--- src/rtl/result_requant_wb_if.sv ---
// Bundle of the control, results-SRAM read and unified-buffer write
// signals of the result requantize/writeback engine.
interface result_requant_wb_if #(
  parameter int ADDRESSSIZE    = 10,
  parameter int MATRIX_SIZE    = 32,
  parameter int PARTIAL_SUM_BW = 24,
  parameter int DATA_BW        = 8
);
  // job control
  logic                                start;
  logic [ADDRESSSIZE-1:0]              src_addr;
  logic [ADDRESSSIZE-1:0]              dst_addr;
  logic [ADDRESSSIZE:0]                num_rows;
  logic [3:0]                          shift;
  logic                                relu_en;
  logic                                busy;
  logic                                done;
  // results SRAM read port
  logic                                res_rd_en;
  logic [ADDRESSSIZE-1:0]              res_rd_addr;
  logic [PARTIAL_SUM_BW*MATRIX_SIZE-1:0] res_rd_data;
  // unified buffer write port
  logic                                ub_wr_en;
  logic [ADDRESSSIZE-1:0]              ub_wr_addr;
  logic [DATA_BW*MATRIX_SIZE-1:0]      ub_wr_data;
  logic                                ub_wr_ready;

  // the writeback engine
  modport slave (
    input  start, src_addr, dst_addr, num_rows, shift, relu_en,
    input  res_rd_data, ub_wr_ready,
    output busy, done, res_rd_en, res_rd_addr, ub_wr_en, ub_wr_addr, ub_wr_data
  );

  // the side that issues jobs and owns both memories
  modport master (
    output start, src_addr, dst_addr, num_rows, shift, relu_en,
    output res_rd_data, ub_wr_ready,
    input  busy, done, res_rd_en, res_rd_addr, ub_wr_en, ub_wr_addr, ub_wr_data
  );
endinterface

--- src/rtl/result_requant_wb.sv ---
// Result requantize/writeback engine: reads wide partial-sum rows from the
// results SRAM, applies ReLU, rounding right shift and saturation per lane,
// and writes the packed narrow rows into the unified buffer.
module result_requant_wb #(
  parameter int ADDRESSSIZE    = 10,
  parameter int MATRIX_SIZE    = 32,
  parameter int PARTIAL_SUM_BW = 24,
  parameter int DATA_BW        = 8
) (
  input  logic                clk,
  input  logic                rstn,
  result_requant_wb_if.slave  bus
);

  localparam int PSB = PARTIAL_SUM_BW;

  // Saturation bounds, sign-extended to the one-bit-wider arithmetic width.
  localparam logic signed [PSB:0] SAT_MAX =
    $signed({{(PSB-DATA_BW+2){1'b0}}, {(DATA_BW-1){1'b1}}});
  localparam logic signed [PSB:0] SAT_MIN =
    $signed({{(PSB-DATA_BW+2){1'b1}}, {(DATA_BW-1){1'b0}}});
  localparam logic [PSB:0] W_ONE = {{PSB{1'b0}}, 1'b1};

  typedef enum logic [2:0] {
    IDLE,
    RD,
    WAIT,
    WR,
    DONE
  } state_t;

  state_t                          r_state;
  logic [ADDRESSSIZE-1:0]          r_src;
  logic [ADDRESSSIZE-1:0]          r_dst;
  logic [ADDRESSSIZE:0]            r_num_rows;
  logic [ADDRESSSIZE:0]            r_idx;
  logic [3:0]                      r_shift;
  logic                            r_relu_en;
  logic                            r_busy;
  logic                            r_done;
  logic                            r_res_rd_en;
  logic [ADDRESSSIZE-1:0]          r_res_rd_addr;
  logic                            r_ub_wr_en;
  logic [ADDRESSSIZE-1:0]          r_ub_wr_addr;
  logic [DATA_BW*MATRIX_SIZE-1:0]  r_ub_wr_data;

  logic [ADDRESSSIZE:0]            w_idx_inc;
  logic [DATA_BW*MATRIX_SIZE-1:0]  w_quant;

  assign w_idx_inc = r_idx + {{ADDRESSSIZE{1'b0}}, 1'b1};

  // Half-LSB rounding constant for the current shift; zero when shift is 0.
  logic signed [PSB:0] w_bias;
  assign w_bias = $signed((W_ONE << r_shift) >> 1);

  // Per-lane quantizer. Arithmetic runs one bit wider than the lane so the
  // rounding add can never overflow, even for the most positive input.
  genvar gi;
  generate
    for (gi = 0; gi < MATRIX_SIZE; gi++) begin : g_lane
      logic signed [PSB-1:0] w_lane;
      logic signed [PSB:0]   w_relu;
      logic signed [PSB:0]   w_sum;
      logic signed [PSB:0]   w_shr;
      logic [DATA_BW-1:0]    w_sat;

      assign w_lane = $signed(bus.res_rd_data[PSB*gi +: PSB]);
      assign w_relu = (r_relu_en && w_lane[PSB-1]) ? '0 : {w_lane[PSB-1], w_lane};
      assign w_sum  = w_relu + w_bias;
      assign w_shr  = w_sum >>> r_shift;
      assign w_sat  = (w_shr > SAT_MAX) ? SAT_MAX[DATA_BW-1:0] :
                      (w_shr < SAT_MIN) ? SAT_MIN[DATA_BW-1:0] :
                                          w_shr[DATA_BW-1:0];
      assign w_quant[DATA_BW*gi +: DATA_BW] = w_sat;
    end
  endgenerate

  // Job sequencer: one read, one quantize, one (possibly stalled) write per row.
  always_ff @(posedge clk or negedge rstn) begin
    if (!rstn) begin
      r_state       <= IDLE;
      r_src         <= '0;
      r_dst         <= '0;
      r_num_rows    <= '0;
      r_idx         <= '0;
      r_shift       <= '0;
      r_relu_en     <= 1'b0;
      r_busy        <= 1'b0;
      r_done        <= 1'b0;
      r_res_rd_en   <= 1'b0;
      r_res_rd_addr <= '0;
      r_ub_wr_en    <= 1'b0;
      r_ub_wr_addr  <= '0;
      r_ub_wr_data  <= '0;
    end else begin
      case (r_state)
        IDLE: begin
          if (bus.start) begin
            r_busy <= 1'b1;
            if (bus.num_rows != '0) begin
              r_src         <= bus.src_addr;
              r_dst         <= bus.dst_addr;
              r_num_rows    <= bus.num_rows;
              r_shift       <= bus.shift;
              r_relu_en     <= bus.relu_en;
              r_idx         <= '0;
              r_res_rd_en   <= 1'b1;
              r_res_rd_addr <= bus.src_addr;
              r_state       <= RD;
            end else begin
              // empty job: no memory traffic, just the completion pulse
              r_done  <= 1'b1;
              r_state <= DONE;
            end
          end
        end
        RD: begin
          // read strobe lasts exactly one cycle; data arrives during WAIT
          r_res_rd_en <= 1'b0;
          r_state     <= WAIT;
        end
        WAIT: begin
          r_ub_wr_data <= w_quant;
          r_ub_wr_en   <= 1'b1;
          r_ub_wr_addr <= r_dst + r_idx[ADDRESSSIZE-1:0];
          r_state      <= WR;
        end
        WR: begin
          // write outputs hold unchanged until the buffer accepts them
          if (bus.ub_wr_ready) begin
            r_ub_wr_en <= 1'b0;
            r_idx      <= w_idx_inc;
            if (w_idx_inc == r_num_rows) begin
              r_done  <= 1'b1;
              r_state <= DONE;
            end else begin
              r_res_rd_en   <= 1'b1;
              r_res_rd_addr <= r_src + w_idx_inc[ADDRESSSIZE-1:0];
              r_state       <= RD;
            end
          end
        end
        DONE: begin
          r_done  <= 1'b0;
          r_busy  <= 1'b0;
          r_state <= IDLE;
        end
        default: begin
          r_res_rd_en <= 1'b0;
          r_ub_wr_en  <= 1'b0;
          r_done      <= 1'b0;
          r_busy      <= 1'b0;
          r_state     <= IDLE;
        end
      endcase
    end
  end

  assign bus.busy        = r_busy;
  assign bus.done        = r_done;
  assign bus.res_rd_en   = r_res_rd_en;
  assign bus.res_rd_addr = r_res_rd_addr;
  assign bus.ub_wr_en    = r_ub_wr_en;
  assign bus.ub_wr_addr  = r_ub_wr_addr;
  assign bus.ub_wr_data  = r_ub_wr_data;

endmodule

--- src/flat_wrapper.sv ---
// flat-port wrapper written by rule: the top's interface ports become plain ports
module result_requant_wb_flat 
#(
  parameter int ADDRESSSIZE    = 10,
  parameter int MATRIX_SIZE    = 32,
  parameter int PARTIAL_SUM_BW = 24,
  parameter int DATA_BW        = 8
)
  (clk, rstn, bus_start, bus_src_addr, bus_dst_addr, bus_num_rows, bus_shift, bus_relu_en, bus_res_rd_data, bus_ub_wr_ready, bus_busy, bus_done, bus_res_rd_en, bus_res_rd_addr, bus_ub_wr_en, bus_ub_wr_addr, bus_ub_wr_data);
  result_requant_wb_if #(.ADDRESSSIZE(ADDRESSSIZE), .MATRIX_SIZE(MATRIX_SIZE), .PARTIAL_SUM_BW(PARTIAL_SUM_BW), .DATA_BW(DATA_BW)) bus_i ();
  input  logic clk;
  input  logic rstn;
  input wire logic [$bits(bus_i.start)-1:0] bus_start;
  input wire logic [$bits(bus_i.src_addr)-1:0] bus_src_addr;
  input wire logic [$bits(bus_i.dst_addr)-1:0] bus_dst_addr;
  input wire logic [$bits(bus_i.num_rows)-1:0] bus_num_rows;
  input wire logic [$bits(bus_i.shift)-1:0] bus_shift;
  input wire logic [$bits(bus_i.relu_en)-1:0] bus_relu_en;
  input wire logic [$bits(bus_i.res_rd_data)-1:0] bus_res_rd_data;
  input wire logic [$bits(bus_i.ub_wr_ready)-1:0] bus_ub_wr_ready;
  output wire logic [$bits(bus_i.busy)-1:0] bus_busy;
  output wire logic [$bits(bus_i.done)-1:0] bus_done;
  output wire logic [$bits(bus_i.res_rd_en)-1:0] bus_res_rd_en;
  output wire logic [$bits(bus_i.res_rd_addr)-1:0] bus_res_rd_addr;
  output wire logic [$bits(bus_i.ub_wr_en)-1:0] bus_ub_wr_en;
  output wire logic [$bits(bus_i.ub_wr_addr)-1:0] bus_ub_wr_addr;
  output wire logic [$bits(bus_i.ub_wr_data)-1:0] bus_ub_wr_data;
  assign bus_i.start = bus_start;
  assign bus_i.src_addr = bus_src_addr;
  assign bus_i.dst_addr = bus_dst_addr;
  assign bus_i.num_rows = bus_num_rows;
  assign bus_i.shift = bus_shift;
  assign bus_i.relu_en = bus_relu_en;
  assign bus_i.res_rd_data = bus_res_rd_data;
  assign bus_i.ub_wr_ready = bus_ub_wr_ready;
  assign bus_busy = bus_i.busy;
  assign bus_done = bus_i.done;
  assign bus_res_rd_en = bus_i.res_rd_en;
  assign bus_res_rd_addr = bus_i.res_rd_addr;
  assign bus_ub_wr_en = bus_i.ub_wr_en;
  assign bus_ub_wr_addr = bus_i.ub_wr_addr;
  assign bus_ub_wr_data = bus_i.ub_wr_data;
  result_requant_wb #(.ADDRESSSIZE(ADDRESSSIZE), .MATRIX_SIZE(MATRIX_SIZE), .PARTIAL_SUM_BW(PARTIAL_SUM_BW), .DATA_BW(DATA_BW)) u_core (.clk(clk), .rstn(rstn), .bus(bus_i));
endmodule
--- config.mk ---
export PLATFORM = ihp-sg13g2
export DESIGN_NAME = result_requant_wb_flat
export DESIGN_NICKNAME = d
export VERILOG_FILES = /design/src/rtl/result_requant_wb_if.sv /design/src/rtl/result_requant_wb.sv /design/src/flat_wrapper.sv
export SDC_FILE = /design/constraint.sdc
export NUM_CORES = 2
export LEC_CHECK = 0
export BUFFER_PORTS_ARGS = -buffer_cell sg13g2_buf_2
export CAP_MARGIN = 0
export CORE_ASPECT_RATIO = 0.9
export CORE_MARGIN = 24
export CORE_UTILIZATION = 30
export CTS_BUF_LIST = sg13g2_buf_2 sg13g2_buf_4 sg13g2_buf_8
export CTS_CLUSTER_DIAMETER = 120
export CTS_CLUSTER_SIZE = 6
export DETAILED_ROUTE_END_ITERATION = 10
export PLACE_DENSITY = 0.41
export SLEW_MARGIN = 20
export SYNTH_ARGS = -nofsm -noshare
export SYNTH_HDL_FRONTEND = slang
export SYNTH_SLANG_ARGS = --single-unit
--- constraint.sdc ---
create_clock -name clk -period 5.2 [get_ports clk]
set_input_delay 1.56 -clock clk [delete_from_list [all_inputs] [get_ports clk]]
set_output_delay 1.56 -clock clk [all_outputs]
set_load 0.01 [all_outputs]
# ---- After elaboration in Yosys (flattened, before gate mapping)
# Cells that the tools add are included.
dict set report op_classes {
  add_sub_neg 35
  n_mul 0
  div_mod_pow 0
  order_cmp 64
  n_eq_ne 11
  shift 33
  mux 124
  bitwise 4
  reduce_logical 47
}
# cell n
set op_table {}
lappend op_table {{adder 25 bit} 32}
lappend op_table {{greater-than comparator 25 x 8 -> 1 bit, second input constant} 32}
lappend op_table {{less-than comparator 25 x 8 -> 1 bit, second input constant} 32}
lappend op_table {{two-way mux 25 bit} 32}
lappend op_table {{>>> shifter 25 x 4 -> 25 bit} 32}
lappend op_table {{two-way mux 8 bit} 64}
lappend op_table {{two-way mux 10 bit} 4}
lappend op_table {{two-way mux 11 bit} 3}
lappend op_table {{logical AND 1 bit} 32}
lappend op_table {{<< shifter 1 x 4 -> 25 bit, first input constant} 1}
lappend op_table {{one-hot mux 11 bit (2 select lines)} 1}
lappend op_table {{adder 10 bit} 2}
lappend op_table {{one-hot mux 10 bit (2 select lines)} 1}
lappend op_table {{AND reduction 5 bit} 3}
lappend op_table {{two-way mux 3 bit} 4}
lappend op_table {{one-hot mux 3 bit (4 select lines)} 1}
lappend op_table {{adder 11 x 1 -> 11 bit, second input constant} 1}
lappend op_table {{== test 11 bit} 1}
lappend op_table {{nonzero test 11 bit} 1}
lappend op_table {{two-way mux 1 bit} 10}
lappend op_table {{one-hot mux 1 bit (3 select lines)} 3}
lappend op_table {{!= test 2 bit, second input constant} 4}
lappend op_table {{== test 3 x 2 -> 1 bit, second input constant} 2}
lappend op_table {{AND reduction 2 bit} 3}
lappend op_table {{other kinds (11)} 17}
dict set report word_totals {
  reg_bits 330
  latchBits 0
  mem_bits_rw 0
  mem_bits_ro 0
  input_bits 808
  out_inout_bits 280
  word_cells 332
  mem_count 0
}

# ---- Logic depth before layout (Yosys ltp)
dict set report depth {
  depth_word 7
  depth_mapped 28
  mapped_depth_nobuf 16
}

# ---- Least setup slack after synthesis
# Ideal clock, no wire load.
dict set report synth_timing {
  path_kind {input to register}
  startpoint {in bus_res_rd_data[407]}
  endpoint {reg u_core.r_ub_wr_data[130], in the netlist u_core.bus.ub_wr_data[130]}
  setup_ns 0.125
  arrival_time_ns 4.150
  t_required_ns 5.075
  path_slack_ns 0.925
  cell_stages 27
  n_path_buf 11
  cell_sequence {buf_4 -> nand2_1 -> buf_4 -> nand3_1 -> buf_1 -> or3_1 -> buf_2 -> a221oi_1 -> buf_2 -> or3_1 -> buf_2 -> a221oi_1 -> buf_4 -> nand3b_1 -> buf_4 -> nand3_1 -> buf_4 -> a21oi_1 -> a21o_1 -> buf_2 -> mux4_1 -> or3_1 -> nor4_1 -> a21oi_1 -> buf_4 -> nor4_1 -> a21oi_1}
}
dict set report synth_between {
  elab_chain_len 7
  elab_cells_between_ends 8
  classes_between {add/sub (1); order compare (2); shift (1); mux (3); reduce/logical (1)}
}
# item line
set synth_rtl {}
lappend synth_rtl {{start, declared} flat_wrapper.sv:19} ;# input wire logic [$bits(bus_i.res_rd_data)-1:0] bus_res_rd_data;
lappend synth_rtl {{logical AND 1 bit} result_requant_wb.sv:68} ;# assign w_relu = (r_relu_en && w_lane[PSB-1]) ? '0 : {w_lane[PSB-1], w_lane};
lappend synth_rtl {{two-way mux 25 bit *} result_requant_wb.sv:68}
lappend synth_rtl {{adder 25 bit *} result_requant_wb.sv:69} ;# assign w_sum = w_relu + w_bias;
lappend synth_rtl {{>>> shifter 25 x 4 -> 25 bit *} result_requant_wb.sv:70} ;# assign w_shr = w_sum >>> r_shift;
lappend synth_rtl {{less-than comparator 25 x 8 -> 1 bit} result_requant_wb.sv:72} ;# (w_shr < SAT_MIN) ? SAT_MIN[DATA_BW-1:0] :
lappend synth_rtl {{two-way mux 8 bit} result_requant_wb.sv:72}
lappend synth_rtl {{two-way mux 8 bit *} result_requant_wb.sv:71} ;# assign w_sat = (w_shr > SAT_MAX) ? SAT_MAX[DATA_BW-1:0] :
lappend synth_rtl {{end signal, assigned} result_requant_wb.sv:123} ;# r_ub_wr_data <= w_quant;
lappend synth_rtl {{end, declared} result_requant_wb.sv:45} ;# logic [DATA_BW*MATRIX_SIZE-1:0] r_ub_wr_data;
# Every way passes the cells marked *; elsewhere a longest branch is shown, timed or not.
# A chain may end at the register's enable or synchronous reset.

# ---- Worst setup path in the final report
dict set report layout_timing {
  startpoint {reg u_core.r_shift[3]}
  endpoint {reg u_core.r_ub_wr_data[253], in the netlist u_core.bus.ub_wr_data[253]}
}
dict set report layout_between {
  elab_chain_len 6
  elab_cells_between_ends 7
  classes_between {add/sub (1); order compare (2); shift (2); mux (2)}
}
# item line
set layout_rtl {}
lappend layout_rtl {{start, declared} result_requant_wb.sv:37} ;# logic [3:0] r_shift;
lappend layout_rtl {{start signal, assigned} result_requant_wb.sv:104} ;# r_shift <= bus.shift;
lappend layout_rtl {{<< shifter 1 x 4 -> 25 bit} result_requant_wb.sv:54} ;# assign w_bias = $signed((W_ONE << r_shift) >> 1);
lappend layout_rtl {{adder 25 bit} result_requant_wb.sv:69}
lappend layout_rtl {{>>> shifter 25 x 4 -> 25 bit *} result_requant_wb.sv:70}
lappend layout_rtl {{less-than comparator 25 x 8 -> 1 bit} result_requant_wb.sv:72}
lappend layout_rtl {{two-way mux 8 bit} result_requant_wb.sv:72}
lappend layout_rtl {{two-way mux 8 bit *} result_requant_wb.sv:71}
# Marked as above.

==> key figures <==
Die
  • Starting Density: just over 30%
  • I/O pin count: ~1100
  • Site Rows: approximately 210
  • Die width: between 900 and 1000 µm
  • N_taps: 0
  • DIE AREA: 0.765 mm²
  • Chip height: around 830 µm
  • Core Region: roughly 0.68 mm²

Synthesis
  • Top cell type's share of synthesized area: under 10%
  • Dominant synthesized flop cell: dfrbpq_1
  • Synth Cell Area: roughly 0.20 mm²
  • Post-Syn Nets: a little under 20000
  • Syn_area_per_cell: around 11 µm²
  • Mapped Cells: about 19000
  • Area leader, netlist: o21ai_1
  • Synth top cells by count: 1948 x nand2_1, 1924 x o21ai_1, 1857 x buf_1, 1680 x nor2_1, 1653 x a21oi_1
  • Sequential area share after synthesis: approximately 8%
  • Yosys reg bits: between 300 and 400
  • Count of cell types in the netlist: between 40 and 50
  • Top-count cell post-synth: nand2_1
  • Synth warn: 1
  • Synth top area cells: o21ai_1 8.5%, dfrbpq_1 7.9%, a21oi_1 7.3%

Routing
  • Final WL: 1290000 µm
  • 1st-pass router iterations: 6
  • DRC viols: 0
  • Avg WL per Cell: 65.1 µm
  • DR vias: about 160k
  • Post-DRT Antenna Nets: 0
  • Vias/cell: between 8 and 9
  • Initial DRC count: 23500

GRT
  • First-pass GRT wire length: between 1500000 and 2000000 µm
  • Largest net degree at the start of global routing: 9
  • Vias in the first global route: approximately 140k
  • GR Util All Layers: 20.6%
  • GRT overflow: 0
  • Antenna violations before repair: roughly 400

Outcome
  • Status: finished, violations left
  • Failing checks: fanout limit, setup timing

Final layout
  • Final non-filler cell total: around 20000
  • Syn-to-layout area delta: 1.05%
  • Fillers: 49000
  • Nets: roughly 20000
  • Share of cells above drive strength 1: under 10%

Clock network
  • CTS sink cnt: 330
  • Clock transition at path regs: 0.03 ns
  • CTS buffer count: 85
  • Clock tree from TritonCTS: built
  • Maximum buffer depth of the clock tree: 4
  • Clock Latency Late Sink: 0.50 ns
  • # H-tree levels: 4
  • Clock Tree Root: buf_8

STA
  • Fin crit period: 5.26 ns
  • Worst-margin pin slew: roughly 1.5 ns
  • Clock Skew: ~0.048 ns
  • Slew Limit Headroom: 40.4%
  • Period utilisation layout: 101%
  • Pins Over Slew Limit: 0
  • Final setup violation count: 5
  • RSZ-0062 raised after global routing: false
  • Max-fanout violation count: 3
  • F_max: 190 MHz
  • Fin worst setup slack: -0.0608 ns
  • Hold Vio Cnt, Final: 0

Worst setup path
  • Crit Path Max Fanout: 10
  • CP Capture Type: register
  • R2R setup slack: -0.06 ns
  • Crit path arrival time: about 5.6 ns
  • Critical Path Start Type: register
  • Critical Path RT: around 5.6 ns
  • Critical path class: reg -> reg

Placed design
  • Dpl cells: 19500
  • DP Wirelength: approximately 1100000 µm
  • IO Port Bufs: 1087
  • Final Wtd Congestion: roughly 0.69

Run
  • Max-cap violation count: 0

Power and ir drop
  • Power, Total: between 50000 and 60000 µW
  • Peak VDD IR: around 10000 µV
  • PwrDens: 269 mW/mm²
  • LEAKAGE: 29.7 µW

Worst hold path
  • Worst hold path class: reg -> reg
==> sequential cells by signal, indices dropped and copies added, names as in the netlist <==
register	cells
u_core.bus.ub_wr_addr	10
u_core.r_state	3
u_core.r_shift	4
u_core.r_idx	11
u_core.r_num_rows	11
u_core.bus.busy	1
u_core.bus.res_rd_addr	10
u_core.r_relu_en	1
u_core.bus.res_rd_en	1
u_core.r_src	10
u_core.bus.done	1
u_core.bus.ub_wr_data	256
u_core.bus.ub_wr_en	1
u_core.r_dst	10
==> area by class of cell <==
type                            instances  area (µm²)  area share (%)
Inverter                              567        3100            1.49
Clock inverter                         13        96.2          0.0464
Timing Repair Buffer                 3792       31100            15.0
Multi-Input combinational cell      14800      153000            74.1
Antenna cell                          182         991           0.478
Sequential cell                       330       16200            7.81
Clock buffer                           90        2120            1.03
==> final timing paths <==
path / end / cells after the start / startpoint
worst max-delay path: u_core.bus.ub_wr_data[253]$_DFFE_PN0P_ / 22 / u_core.r_shift[3]$_DFFE_PN0P_
worst min-delay path: u_core.bus.ub_wr_addr[1]$_DFFE_PN0P_ / 2 / u_core.bus.ub_wr_addr[1]$_DFFE_PN0P_
worst max register to register: u_core.bus.ub_wr_data[253]$_DFFE_PN0P_ / 22 / u_core.r_shift[3]$_DFFE_PN0P_
worst min register to register: u_core.bus.ub_wr_addr[1]$_DFFE_PN0P_ / 2 / u_core.bus.ub_wr_addr[1]$_DFFE_PN0P_
max in group asynchronous: u_core.bus.ub_wr_data[181]$_DFFE_PN0P_ / 5 / rstn
min in group asynchronous: u_core.bus.ub_wr_data[149]$_DFFE_PN0P_ / 2 / rstn
==> through the flow <==
step                      hold slack [ns]  setup TNS [ns]  setup slack [ns]  instance area [µm²]  util [%]
after floorplan                     0.284               0             0.925               205000         -
after global placement              0.273           -1.57            -0.213               204000      30.1
after detailed placement            0.277           -1.22            -0.152               204000      30.1
after CTS                           0.284               0            0.0901               206000      30.4
after global routing                0.296               0           0.00690               207000      30.5
final                               0.282          -0.226           -0.0608               207000      30.5
==> critical path, stage by stage, from the launching register on <==
cell and delay (ns):
dfrbpq_1 0.40, buf_1 0.24, buf_1 0.28, nand3b_1 0.60, buf_1 0.37, a21oi_1 0.20, nand3b_1 0.15, a22oi_1 0.15
or3_1 0.21, o21ai_1 0.12, buf_1 0.17, buf_2 0.16, nand2b_1 0.18, or3_1 0.17, a221oi_1 0.31, a22oi_1 0.15
nand2_1 0.09, nor2_1 0.04, and4_1 0.10, a22oi_1 0.65, nor2_1 0.18, buf_2 0.12, o21ai_1 0.07
==> placed cells by master, fill, tap and decap left out, types with 181 or more instances in the layout <==
master	n
nor4_1	295
or2_1	254
a21oi_1	1653
nand3_1	807
nor3_1	588
dfrbpq_1	330
o21ai_1	1924
buf_1	2285
inv_1	567
a22oi_1	751
buf_2	1394
nand2_1	1948
a21o_1	516
and2_1	535
nor2_1	1678
nand4_1	394
a221oi_1	695
nand2b_1	341
antennanp	182
and3_1	243
xnor2_1	481
mux2_1	610
and4_1	181
==> logic make-up (layout without fill, tap and decap cells) <==
group | count (synthesis) | count (layout) | share of synthesized area (%)
flip-flops | 330 | 330 | 7.89
other | 0 | 182 | 0
multiplexers | 744 | 744 | 7.89
buffers and inverters | 3835 | 4462 | 17.2
AO/OA/AOI/OAI | 5590 | 5590 | 28.3
XOR/XNOR | 578 | 578 | 4.09
AND/OR/NAND/NOR | 7915 | 7915 | 34.6
==> per-layer routing <==
layer,share of wire [%],vias to the layer above,wire [µm],global-route usage (%)
Metal4,14,1825,183000,5.68
Metal5,3.4,-,44300,2.46
Metal2,37,79700,476000,41.0
Metal3,46,14500,587000,34.1
Metal1,-,68200,-,-
==> power by group <==
part           switching [µW]  internal [µW]
combinational           33200          14400
sequential                793           4880
clock                    1060           1290
total                   35100          20600
==> repair_timing <==
| action | in CTS | in global routing |
|---|---|---|
| setup buffers | 0 | 4 |
| hold buffers | 0 | 0 |
| gates resized for setup | 0 | 11 |
| setup endpoints to repair | 0 | 46 |
Note: power is estimated with default switching activity, not from simulation.
